--- src/rtl/aeolus_multicycle_core.sv ---
`timescale 1ns/1ps
// Aeolus multi-cycle core: FETCH/DECODE/EXECUTE/HALT sequencer around an A/B/O
// register file and a double-width accumulator, fed by an external 1-cycle ROM.
module aeolus_multicycle_core #(
  parameter int DATA_WIDTH = 4,
  parameter int PC_WIDTH   = 8
) (
  input  logic                    clk,
  input  logic                    reset,
  input  logic                    run,
  input  logic [2*DATA_WIDTH-1:0] switches,
  output logic [PC_WIDTH-1:0]     imem_addr,
  input  logic [7:0]              imem_data,
  output logic [2*DATA_WIDTH-1:0] cpu_out,
  output logic                    out_valid,
  output logic                    carry,
  output logic                    zero,
  output logic                    halted
);

  localparam int W  = DATA_WIDTH;
  localparam int AW = 2 * DATA_WIDTH;

  localparam logic [3:0] OP_LDA = 4'h1;
  localparam logic [3:0] OP_LDB = 4'h2;
  localparam logic [3:0] OP_LDO = 4'h3;
  localparam logic [3:0] OP_CLR = 4'h4;
  localparam logic [3:0] OP_ADD = 4'h5;
  localparam logic [3:0] OP_SUB = 4'h6;
  localparam logic [3:0] OP_AND = 4'h7;
  localparam logic [3:0] OP_OR  = 4'h8;
  localparam logic [3:0] OP_XOR = 4'h9;
  localparam logic [3:0] OP_INV = 4'hA;
  localparam logic [3:0] OP_LSH = 4'hB;
  localparam logic [3:0] OP_RSH = 4'hC;
  localparam logic [3:0] OP_SNZ = 4'hD;
  localparam logic [3:0] OP_JMP = 4'hE;
  localparam logic [3:0] OP_HLT = 4'hF;

  typedef enum logic [1:0] {FETCH, DECODE, EXECUTE, HALT} state_t;

  state_t                state, state_nxt;
  logic [PC_WIDTH-1:0]   pc, pc_nxt;
  logic [7:0]            ir;
  logic [W-1:0]          a, b;
  logic [AW-1:0]         acc, o;
  logic [3:0]            opcode;
  logic [3:0]            imm;

  // Returns {carry, acc}; opcodes outside the ALU group leave both untouched.
  function automatic logic [AW:0] alu(input logic [3:0] op, input logic [W-1:0] a_v,
                                      input logic [W-1:0] b_v, input logic [AW-1:0] acc_v,
                                      input logic c_v);
    logic [AW-1:0] ax, bx, s;
    ax  = {{W{1'b0}}, a_v};
    bx  = {{W{1'b0}}, b_v};
    s   = ax + bx;
    alu = {c_v, acc_v};
    case (op)
      OP_CLR:  alu = {c_v, {AW{1'b0}}};
      OP_ADD:  alu = {s[W], s};
      OP_SUB:  alu = {(a_v < b_v), ax - bx};
      OP_AND:  alu = {c_v, ax & bx};
      OP_OR:   alu = {c_v, ax | bx};
      OP_XOR:  alu = {c_v, ax ^ bx};
      OP_INV:  alu = {c_v, {W{1'b0}}, ~a_v};
      OP_LSH:  alu = {acc_v, 1'b0};
      OP_RSH:  alu = {acc_v[0], 1'b0, acc_v[AW-1:1]};
      default: ;
    endcase
    return alu;
  endfunction

  assign opcode    = ir[7:4];
  assign imm       = ir[3:0];
  assign imem_addr = pc;
  assign cpu_out   = o;
  assign zero      = (acc == '0);
  assign halted    = (state == HALT);

  always_ff @(posedge clk or posedge reset) begin
    if (reset) state <= FETCH;
    else       state <= state_nxt;
  end

  always_comb begin
    state_nxt = state;
    case (state)
      FETCH:   if (run) state_nxt = DECODE;
      DECODE:  state_nxt = EXECUTE;
      EXECUTE: state_nxt = (opcode == OP_HLT) ? HALT : FETCH;
      default: state_nxt = HALT;
    endcase
  end

  always_comb begin
    pc_nxt = pc + PC_WIDTH'(1);
    case (opcode)
      OP_SNZ:  if (acc != '0) pc_nxt = pc + PC_WIDTH'(2);
      OP_JMP:  pc_nxt = PC_WIDTH'(imm);
      OP_HLT:  pc_nxt = pc;
      default: ;
    endcase
  end

  // ---- datapath: IR loads on DECODE, architectural state updates on EXECUTE ----
  always_ff @(posedge clk or posedge reset) begin
    if (reset) begin
      pc        <= '0;
      ir        <= '0;
      a         <= '0;
      b         <= '0;
      acc       <= '0;
      o         <= '0;
      carry     <= 1'b0;
      out_valid <= 1'b0;
    end else begin
      out_valid <= 1'b0;
      case (state)
        DECODE: ir <= imem_data;
        EXECUTE: begin
          pc           <= pc_nxt;
          {carry, acc} <= alu(opcode, a, b, acc, carry);
          case (opcode)
            OP_LDA: a <= switches[AW-1:W];
            OP_LDB: b <= switches[W-1:0];
            OP_LDO: begin
              o         <= acc;
              out_valid <= 1'b1;
            end
            default: ;
          endcase
        end
        default: ;
      endcase
    end
  end

endmodule
--- config.mk ---
export PLATFORM = asap7
export DESIGN_NAME = aeolus_multicycle_core
export DESIGN_NICKNAME = d
export VERILOG_FILES = /design/src/rtl/aeolus_multicycle_core.sv
export SDC_FILE = /design/constraint.sdc
export NUM_CORES = 1
export LEC_CHECK = 0
export BUFFER_PORTS_ARGS = -buffer_cell BUFx2_ASAP7_75t_R
export CORE_UTILIZATION = 52
export CORNER = TC
export CTS_CLUSTER_SIZE = 8
export DETAILED_ROUTE_END_ITERATION = 16
export PLACE_DENSITY = 0.8
export SETUP_SLACK_MARGIN = 15.0
export SYNTH_ARGS = -nofsm -noshare
export SYNTH_HDL_FRONTEND = slang
export SYNTH_SLANG_ARGS = --single-unit
--- constraint.sdc ---
# times in ps, capacitances in fF
create_clock -name clk -period 565 [get_ports clk]
set_input_delay 28.25 -clock clk [delete_from_list [all_inputs] [get_ports clk]]
set_output_delay 28.25 -clock clk [all_outputs]
set_load 0.5 [all_outputs]
Word-level counts from Yosys, hierarchy flattened:

Cells that the tools add are included.

* add/sub/neg operators: 4
* $mul: 0
* divide/modulo/power cells: 0
* magnitude comparators: 1
* eq/ne operators: 19
* shift operators: 0
* muxes and demuxes: 8
* bitwise operators: 10
* reduce and logical (&&, ||, !) cells: 11

Operators by type and width (number)
* 9-bit one-hot mux with 9 select lines: 1
* 4-bit equality test (second input constant): 8
* 8-bit one-hot mux with 3 select lines: 1
* 4-bit by 3-bit equality test with 1-bit output (second input constant): 4
* 2-bit AND reduction: 5
* 9-bit nonzero test: 1
* 8-bit by 1-bit adder with 8-bit output (second input constant): 1
* 8-bit by 2-bit adder with 8-bit output (second input constant): 1
* 4-bit by 2-bit equality test with 1-bit output (second input constant): 2
* 8-bit logical NOT: 1
* 8-bit two-way mux: 1
* 8-bit nonzero test: 1
* 7-bit AND reduction: 1
* 1-bit NOT: 6
* 2-bit one-hot mux with 3 select lines: 1
* 4-bit by 4-bit adder with 5-bit output: 1
* 4-bit by 4-bit subtractor with 5-bit output: 1
* 4-bit bitwise AND: 1
* 2-bit equality test (second input constant): 2
* 4-bit by 1-bit equality test with 1-bit output (second input constant): 1
* 4-bit < comparator: 1
* 2-bit two-way mux: 2
* 4-bit NOT: 1
* 4-bit bitwise OR: 1
* 6 further kinds: 7

* register bits: 44
* latch bits: 0
* bits in writable memories: 0
* memory bits (read-only): 0
* input bits: 19
* output and inout bits: 20
* logic and storage cells: 62
* memories: 0

Logic depth before layout (Yosys ltp):

Gate-level depths: netlist (run 1).

* depth after elaboration: 3
* mapped depth: 8
* depth with buffers taken out: 8

Worst setup path before layout (run 1):

No wires, ideal clock.

* path type: register -> register
* start: register ir[7]
* end: register acc[2]
* setup time: 26.2 ps
* data arrival time: 262.7 ps
* required time: 538.8 ps
* slack: 276.1 ps
* cell stages (with the launch flop): 7
* path buffers: 1
* period minus slack after synthesis: 288.9 ps
* path through: DFFASRHQNx1 > BUFx2 > OR3x1 > OA22x2 > OA211x2 > AND4x1 > AOI21x1

* word-level cells in the longest chain between the ends: 3
* elaborated cells on any way between the ends: 12
* those cells by class: 9 x eq/ne; 1 x mux; 2 x reduce/logical

Ends and longest elaborated chain
* start: declaration: line 44 `logic [7:0] ir;`
* start signal: assignment: line 120 `DECODE: ir <= imem_data;`
* 4-bit equality test or 4-bit by 3-bit equality test with 1-bit output (tied branches): line 59 `case (op)`
* 9-bit nonzero test (no line)
* 2-bit AND reduction (no line)
* end signal: assignment: line 123 `{carry, acc} <= alu(opcode, a, b, acc, carry);`
* end: declaration: line 46 `logic [AW-1:0] acc, o;`

Parallel ways exist; a longest one is shown, timed or not.
A chain may end at the register's enable or synchronous reset.

Worst setup path in the final report (run 1):

* start: register ir[4]
* end: register acc[5]

Same word-level chain as after synthesis.

==> summary.md, run 1 <==
| Metric | Value |
|---|---|
| DRT Wirelength | `831 µm` |
| Clk_skew | `5.81 ps` |
| Overflow left after global routing | `0` |
| Overall routing resource usage | `0.0827` |
| Later-pin clock latency in the skew report | `56 ps` |
| Post-route cell area | `50.8 µm²` |
| M3 WL | `419 µm` |
| Design Power | `0.657 mW` |
| Initial Utilization | `0.536` |
| Tmin final | `379 ps` |
| R2R Setup Slk | `186 ps` |
| Reg clk slew, reported paths | `40 ps` |
| CTS tree | `built` |
| Vias in the first global route | `2959` |
| DR iter-0 viols | `173` |
| Status | `complete, no violations` |
| Routed M4 length | `95 µm` |
| Ports | `39` |
| Post-synth cell types | `41` |
| # DRC | `0` |
| Share of cells above drive strength 1 | `0.369` |
| # resized after CTS | `0` |
| Period utilization | `0.671` |
| Global-route wire length before repair | `1.35 mm` |
| Hold Path Sink | `ir[1]` |
| FP Rows | `33` |
| Wire per inst | `1.74 µm` |
| Final WS setup | `186 ps` |
| RePlAce Congestion | `0.559` |
| Cell Area, Placed | `48.4 µm²` |
| Via count | `3283` |
| Slew Viols, Final | `0` |
| Root buffer cell | `BUFx2` |
| Final Net Count | `432` |
| Core Region | `80.8 µm²` |
| Most frequent cells in the layout | `BUFx2 (63), DFFASRHQNx1 (44), TIEHIx1 (44)` |
| 1st-pass router iterations | `4` |
| Worst slack, placed | `199 ps` |
| WS Path Type | `reg2reg` |
| H-tree Lvls | `2` |
| Netlist Area Pre-Place | `43.3 µm²` |
| Worst-path cell chain | `NAND2x1 -> AO21x1 -> OR3x1 -> INVx2 -> OA211x2 -> AOI22x1` |
| Crit path arrival time | `414 ps` |
| Layout fillers | `454` |
| Type of origin of the critical path | `flip-flop` |
| Achievable Freq | `2640 MHz` |
| Largest net degree at the start of global routing | `45` |
| Synthesized area per cell | `0.136 µm²` |
| Power per standard cell area | `12900 nW/µm²` |
| Clock sink count | `44` |
| Routed length on M2 | `295 µm` |
| Worst slew pin tran | `152 ps` |
| Post-synthesis register bit count | `44` |
| Gate Count Post-Synth | `319` |
| Rel. slew slack | `0.525` |
| IO Port Bufs | `38` |
| Worst R2R End | `acc[5]` |
| Vias per cell | `6.87` |
| Setup crit end kind | `flip-flop` |
| Total die area | `124 µm²` |
| YS warnings | `1` |
| Worst Hold Launch | `imem_data[1]` |
| Worst hold slack | `3.20 ps` |
| Worst path slowest cell | `DFFASRHQNx1` |
| Die H | `11.1 µm` |
| Clock tree buffer depth | `2` |
| Worst Reg-to-Reg Cells | `6` |
| Commonest non-fill, non-tap cell in the layout | `BUFx2` |
| Cts hold-fix bufs | `16` |
| Reg-to-Reg Start | `ir[4]` |
| Worst path max stage delay | `122 ps` |
| Area Growth Syn to Fin | `17.4%` |
| Leak pwr | `34.4 nW` |
| Data required time at the worst endpoint | `600 ps` |
| HP Class | `in2reg` |
| Half-perimeter wire length after placement | `614 µm` |
| RSZ-0062 raised after global routing | `false` |
| CTS Buf Count | `5` |
| Final Setup Violations | `0` |
| Register area share after synthesis | `0.385` |
| Worst-path maximum fanout | `18` |
| Total of max-cap violations | `0` |
| N_diodes | `0` |
| Fin Setup TNS | `0 ps` |
| Asr flop ratio synth | `1.00` |
| Peak supply drop | `0.00280 V` |
| Post-synth top flop | `DFFASRHQNx1` |
| Postcts setup bufs | `0` |
| WHS Path Cells | `3` |
| Die width | `11.1 µm` |
| Final ANT Viol Nets | `0` |
| Hold Vio Cnt, Final | `0` |
-- routing by layer --
layer,share of wire,up-vias,global-route usage
M1,-,1242,-
M2,0.35,1794,0.193
M3,0.50,217,0.169
M4,0.11,30,0.0199
M5,0.025,0,0.0197
M6,0,0,0
M7,0,-,0
-- sequential cells by signal (all words and copies together) (netlist names) --
signal     count
carry          1
ir             8
a              4
acc            8
cpu_out        8
state          2
b              4
out_valid      1
imem_addr      8
-- stage by stage --
stage / cells / utilization
final: 478 / 0.629
after global routing: 478 / 0.629
after CTS: 474 / 0.625
after detailed placement: 450 / 0.599
after global placement: 450 / 0.599
after floorplan: 362 / -
-- power by group --
| group | total [mW] | switching (mW) | internal [mW] |
|---|---|---|---|
| Sequential | 0.235 | 0.0802 | 0.155 |
| Clock | 0.0600 | 0.0302 | 0.0297 |
| Combinational | 0.362 | 0.171 | 0.191 |
-- how the worst max path moves through the flow --
stage,startpoint,endpoint,cells past startpoint
final,ir[4],acc[5],6
after global routing,ir[5],acc[5],6
after CTS,ir[4],acc[5],6
after detailed placement,ir[4],acc[5],6
after global placement,ir[4],acc[5],6
after floorplan,ir[7],acc[2],6
-- cell type report --
type	instances	area, µm²	area share
multi-input combinational	216	23.2	0.456
tie	44	1.92	0.0379
tap	66	1.92	0.0379
sequential	44	16.7	0.328
timing repair buffer	59	4.32	0.0849
inverter	41	1.88	0.0370
clock buffer	8	0.948	0.0186
-- cell usage after synthesis, types with 6 or more instances --
cell type | count | area share
DFFASRHQNx1 | 44 | 0.39
INVx1 | 38 | 0.038
NAND2x1 | 33 | 0.067
OA21x2 | 32 | 0.075
AO21x1 | 25 | 0.051
OR3x1 | 13 | 0.026
AND2x2 | 11 | 0.022
NOR2x1 | 11 | 0.022
BUFx2 | 10 | 0.017
OA211x2 | 8 | 0.022
OAI21x1 | 8 | 0.022
AND4x1 | 7 | 0.017
OR4x1 | 7 | 0.017
AOI21x1 | 6 | 0.016
AOI22x1 | 6 | 0.020
-- worst max-delay path, delay by kind of cell (launching register included) --
family / cells / cell delay [ps]
DFF: 1 / 122
AOI/OAI and AO/OA: 3 / 89
buffers and inverters: 1 / 34
and+or+nand+nor: 2 / 108
-- cells by family (layout without fill, tap and decap cells) --
family / count (synthesis) / count (layout) / synth area share
compound gates: 105 / 105 / 0.275
flops: 44 / 44 / 0.385
xor+xnor: 7 / 7 / 0.0259
simple gates: 99 / 99 / 0.216
buf+inv: 58 / 108 / 0.0785
other cells: 1 / 44 / 0.00101
fa+ha+maj: 5 / 5 / 0.0185
(Power assumes the default switching activity.)
==> run 2: changes to the inputs <==
==> constraint.sdc (replaced) <==
# times in ps, capacitances in fF
create_clock -name clk -period 350 [get_ports clk]
set_input_delay 17.5 -clock clk [delete_from_list [all_inputs] [get_ports clk]]
set_output_delay 17.5 -clock clk [all_outputs]
set_load 0.5 [all_outputs]
==> summary.md, run 2 (synthesized netlist as in run 1, its figures left out) <==
| Metric | Value |
|---|---|
| Worst-path maximum fanout | `12` |
| Worst-path cell chain | `NOR2x1 -> NAND2x1 -> NAND2x1 -> AO21x2 -> OR3x1 -> AOI22x1` |
| R2R Setup Slk | `26 ps` |
| Later-pin clock latency in the skew report | `56 ps` |
| # DRC | `0` |
| RePlAce Congestion | `0.567` |
| DRT Wirelength | `825 µm` |
| N_diodes | `0` |
| Worst Reg-to-Reg Cells | `6` |
| Die H | `11.1 µm` |
| Layout fillers | `432` |
| Global-route wire length before repair | `1.39 mm` |
| Core Region | `80.8 µm²` |
| CTS tree | `built` |
| Commonest non-fill, non-tap cell in the layout | `BUFx2` |
| Postcts setup bufs | `0` |
| Type of origin of the critical path | `flip-flop` |
| Final ANT Viol Nets | `0` |
| Initial Utilization | `0.536` |
| Area occupied by multi-input gates | `23.2 µm²` |
| HP Class | `in2reg` |
| Share of cells above drive strength 1 | `0.404` |
| Worst path max stage delay | `105 ps` |
| Power per standard cell area | `20300 nW/µm²` |
| Clk_skew | `5.47 ps` |
| Final Util | `0.650` |
| Clock tree buffer depth | `2` |
| RSZ-0062 raised after global routing | `false` |
| Rel. slew slack | `0.595` |
| Worst slew pin tran | `130 ps` |
| Most frequent cells in the layout | `BUFx2 (78), DFFASRHQNx1 (44), TIEHIx1 (44)` |
| Period utilization | `0.926` |
| Die width | `11.1 µm` |
| IO Port Bufs | `38` |
| Worst hold slack | `7.57 ps` |
| Status | `complete, no violations` |
| FP Rows | `33` |
| Peak supply drop | `0.00492 V` |
| Total of max-cap violations | `0` |
| Overflow left after global routing | `0` |
| Hold Vio Cnt, Final | `0` |
| Tmin final | `324 ps` |
| WS Path Type | `reg2reg` |
| H-tree Lvls | `2` |
| DR iter-0 viols | `83` |
| Reg area | `16.7 µm²` |
| Reg clk slew, reported paths | `41 ps` |
| Reg-to-Reg Start | `ir[6]` |
| Setup crit end kind | `flip-flop` |
| CP startpoint | `ir[6]` |
| Vias in the first global route | `3083` |
| Via count | `3290` |
| Root buffer cell | `BUFx2` |
| Worst path slowest cell | `DFFASRHQNx1` |
| Largest net degree at the start of global routing | `45` |
| Final Net Count | `456` |
| Clock sink count | `44` |
| Ports | `39` |
| Crit path arrival time | `360 ps` |
| Overall routing resource usage | `0.0845` |
| CTS Buf Count | `5` |
| Slew Viols, Final | `0` |
| Worst R2R End | `imem_addr[4]` |
| Area Growth Syn to Fin | `21.3%` |
| Leak pwr | `36.2 nW` |
| Final Setup Violations | `0` |
| Half-perimeter wire length after placement | `625 µm` |
| 1st-pass router iterations | `4` |
| Achievable Freq | `3090 MHz` |
| Total die area | `124 µm²` |
| Vias per cell | `6.55` |
| Fin Setup TNS | `0 ps` |
| Critical Path Sink | `imem_addr[4]` |
| Wire per inst | `1.64 µm` |
| Data required time at the worst endpoint | `386 ps` |
| Most used cell, CP | `NAND2x1` |
run 2: cell count changes in the layout (fill, tap and decap cells not counted):
cell    delta
BUFx2     +15
BUFx3     +10
BUFx10     -1
BUFx8      -1
INVx3      +1
run 2: report_power, final:
group	leakage [nW]	total [mW]	internal, mW	switching, mW
registers	7.68	0.349	0.250	0.0992
clock network	0.793	0.0792	0.0305	0.0487
logic	27.7	0.637	0.329	0.309
run 2: how the worst min path moves through the flow:
stage | startpoint | end | slack, ps | cells past startpoint
2_1_floorplan | switches[4] | a[0] | 28 | 1
3_3_place_gp | imem_data[5] | ir[5] | 45 | 2
3_5_place_dp | imem_data[4] | ir[4] | 45 | 2
4_1_cts | reset | cpu_out[2] | 2 | 3
5_1_grt | run | state[0] | 5 | 4
6_report | run | state[0] | 8 | 4
run 2: layer usage:
| layer | vias up | global-route usage | wire (µm) |
|---|---|---|---|
| M1 | 1291 | - | - |
| M2 | 1748 | 0.196 | 296 |
| M3 | 223 | 0.173 | 408 |
| M4 | 28 | 0.0235 | 100 |
| M5 | 0 | 0.0180 | 20 |
| M6 | 0 | 0 | 0 |
| M7 | - | 0 | 0 |
run 2: area by class of cell:
| type | instances | area share |
|---|---|---|
| well taps | 66 | 0.0367 |
| inverters | 41 | 0.0358 |
| repair buffers | 83 | 0.118 |
| clock buffers | 7 | 0.0122 |
| flip-flops and latches | 44 | 0.318 |
| tie cells | 44 | 0.0367 |
| clock inverters | 1 | 0.00139 |
| multi-input cells | 216 | 0.441 |
run 2: worst max-delay path, delay by kind of cell, from the launching register on:
family / cells / cell delay, ps
flops: 1 / 105
compound gates: 2 / 53
simple gates: 4 / 144
run 2: repair_timing:
item                                   CTS  global route
setup endpoints to repair                0             0
gates resized for setup                  0             0
endpoints found under the hold margin   17             7
hold buffers                            33             1
run 2: metrics by stage:
step	setup WS, ps	instance area [µm²]	std cells	total power [mW]
final	25.9	52.5	502	1.07
after global routing	19.8	52.5	502	1.11
after CTS	31.4	52.4	501	1.07
after detailed placement	35.1	49.3	460	0.983
after global placement	42.8	49.3	460	0.974
after floorplan	61.1	45.2	362	0.897
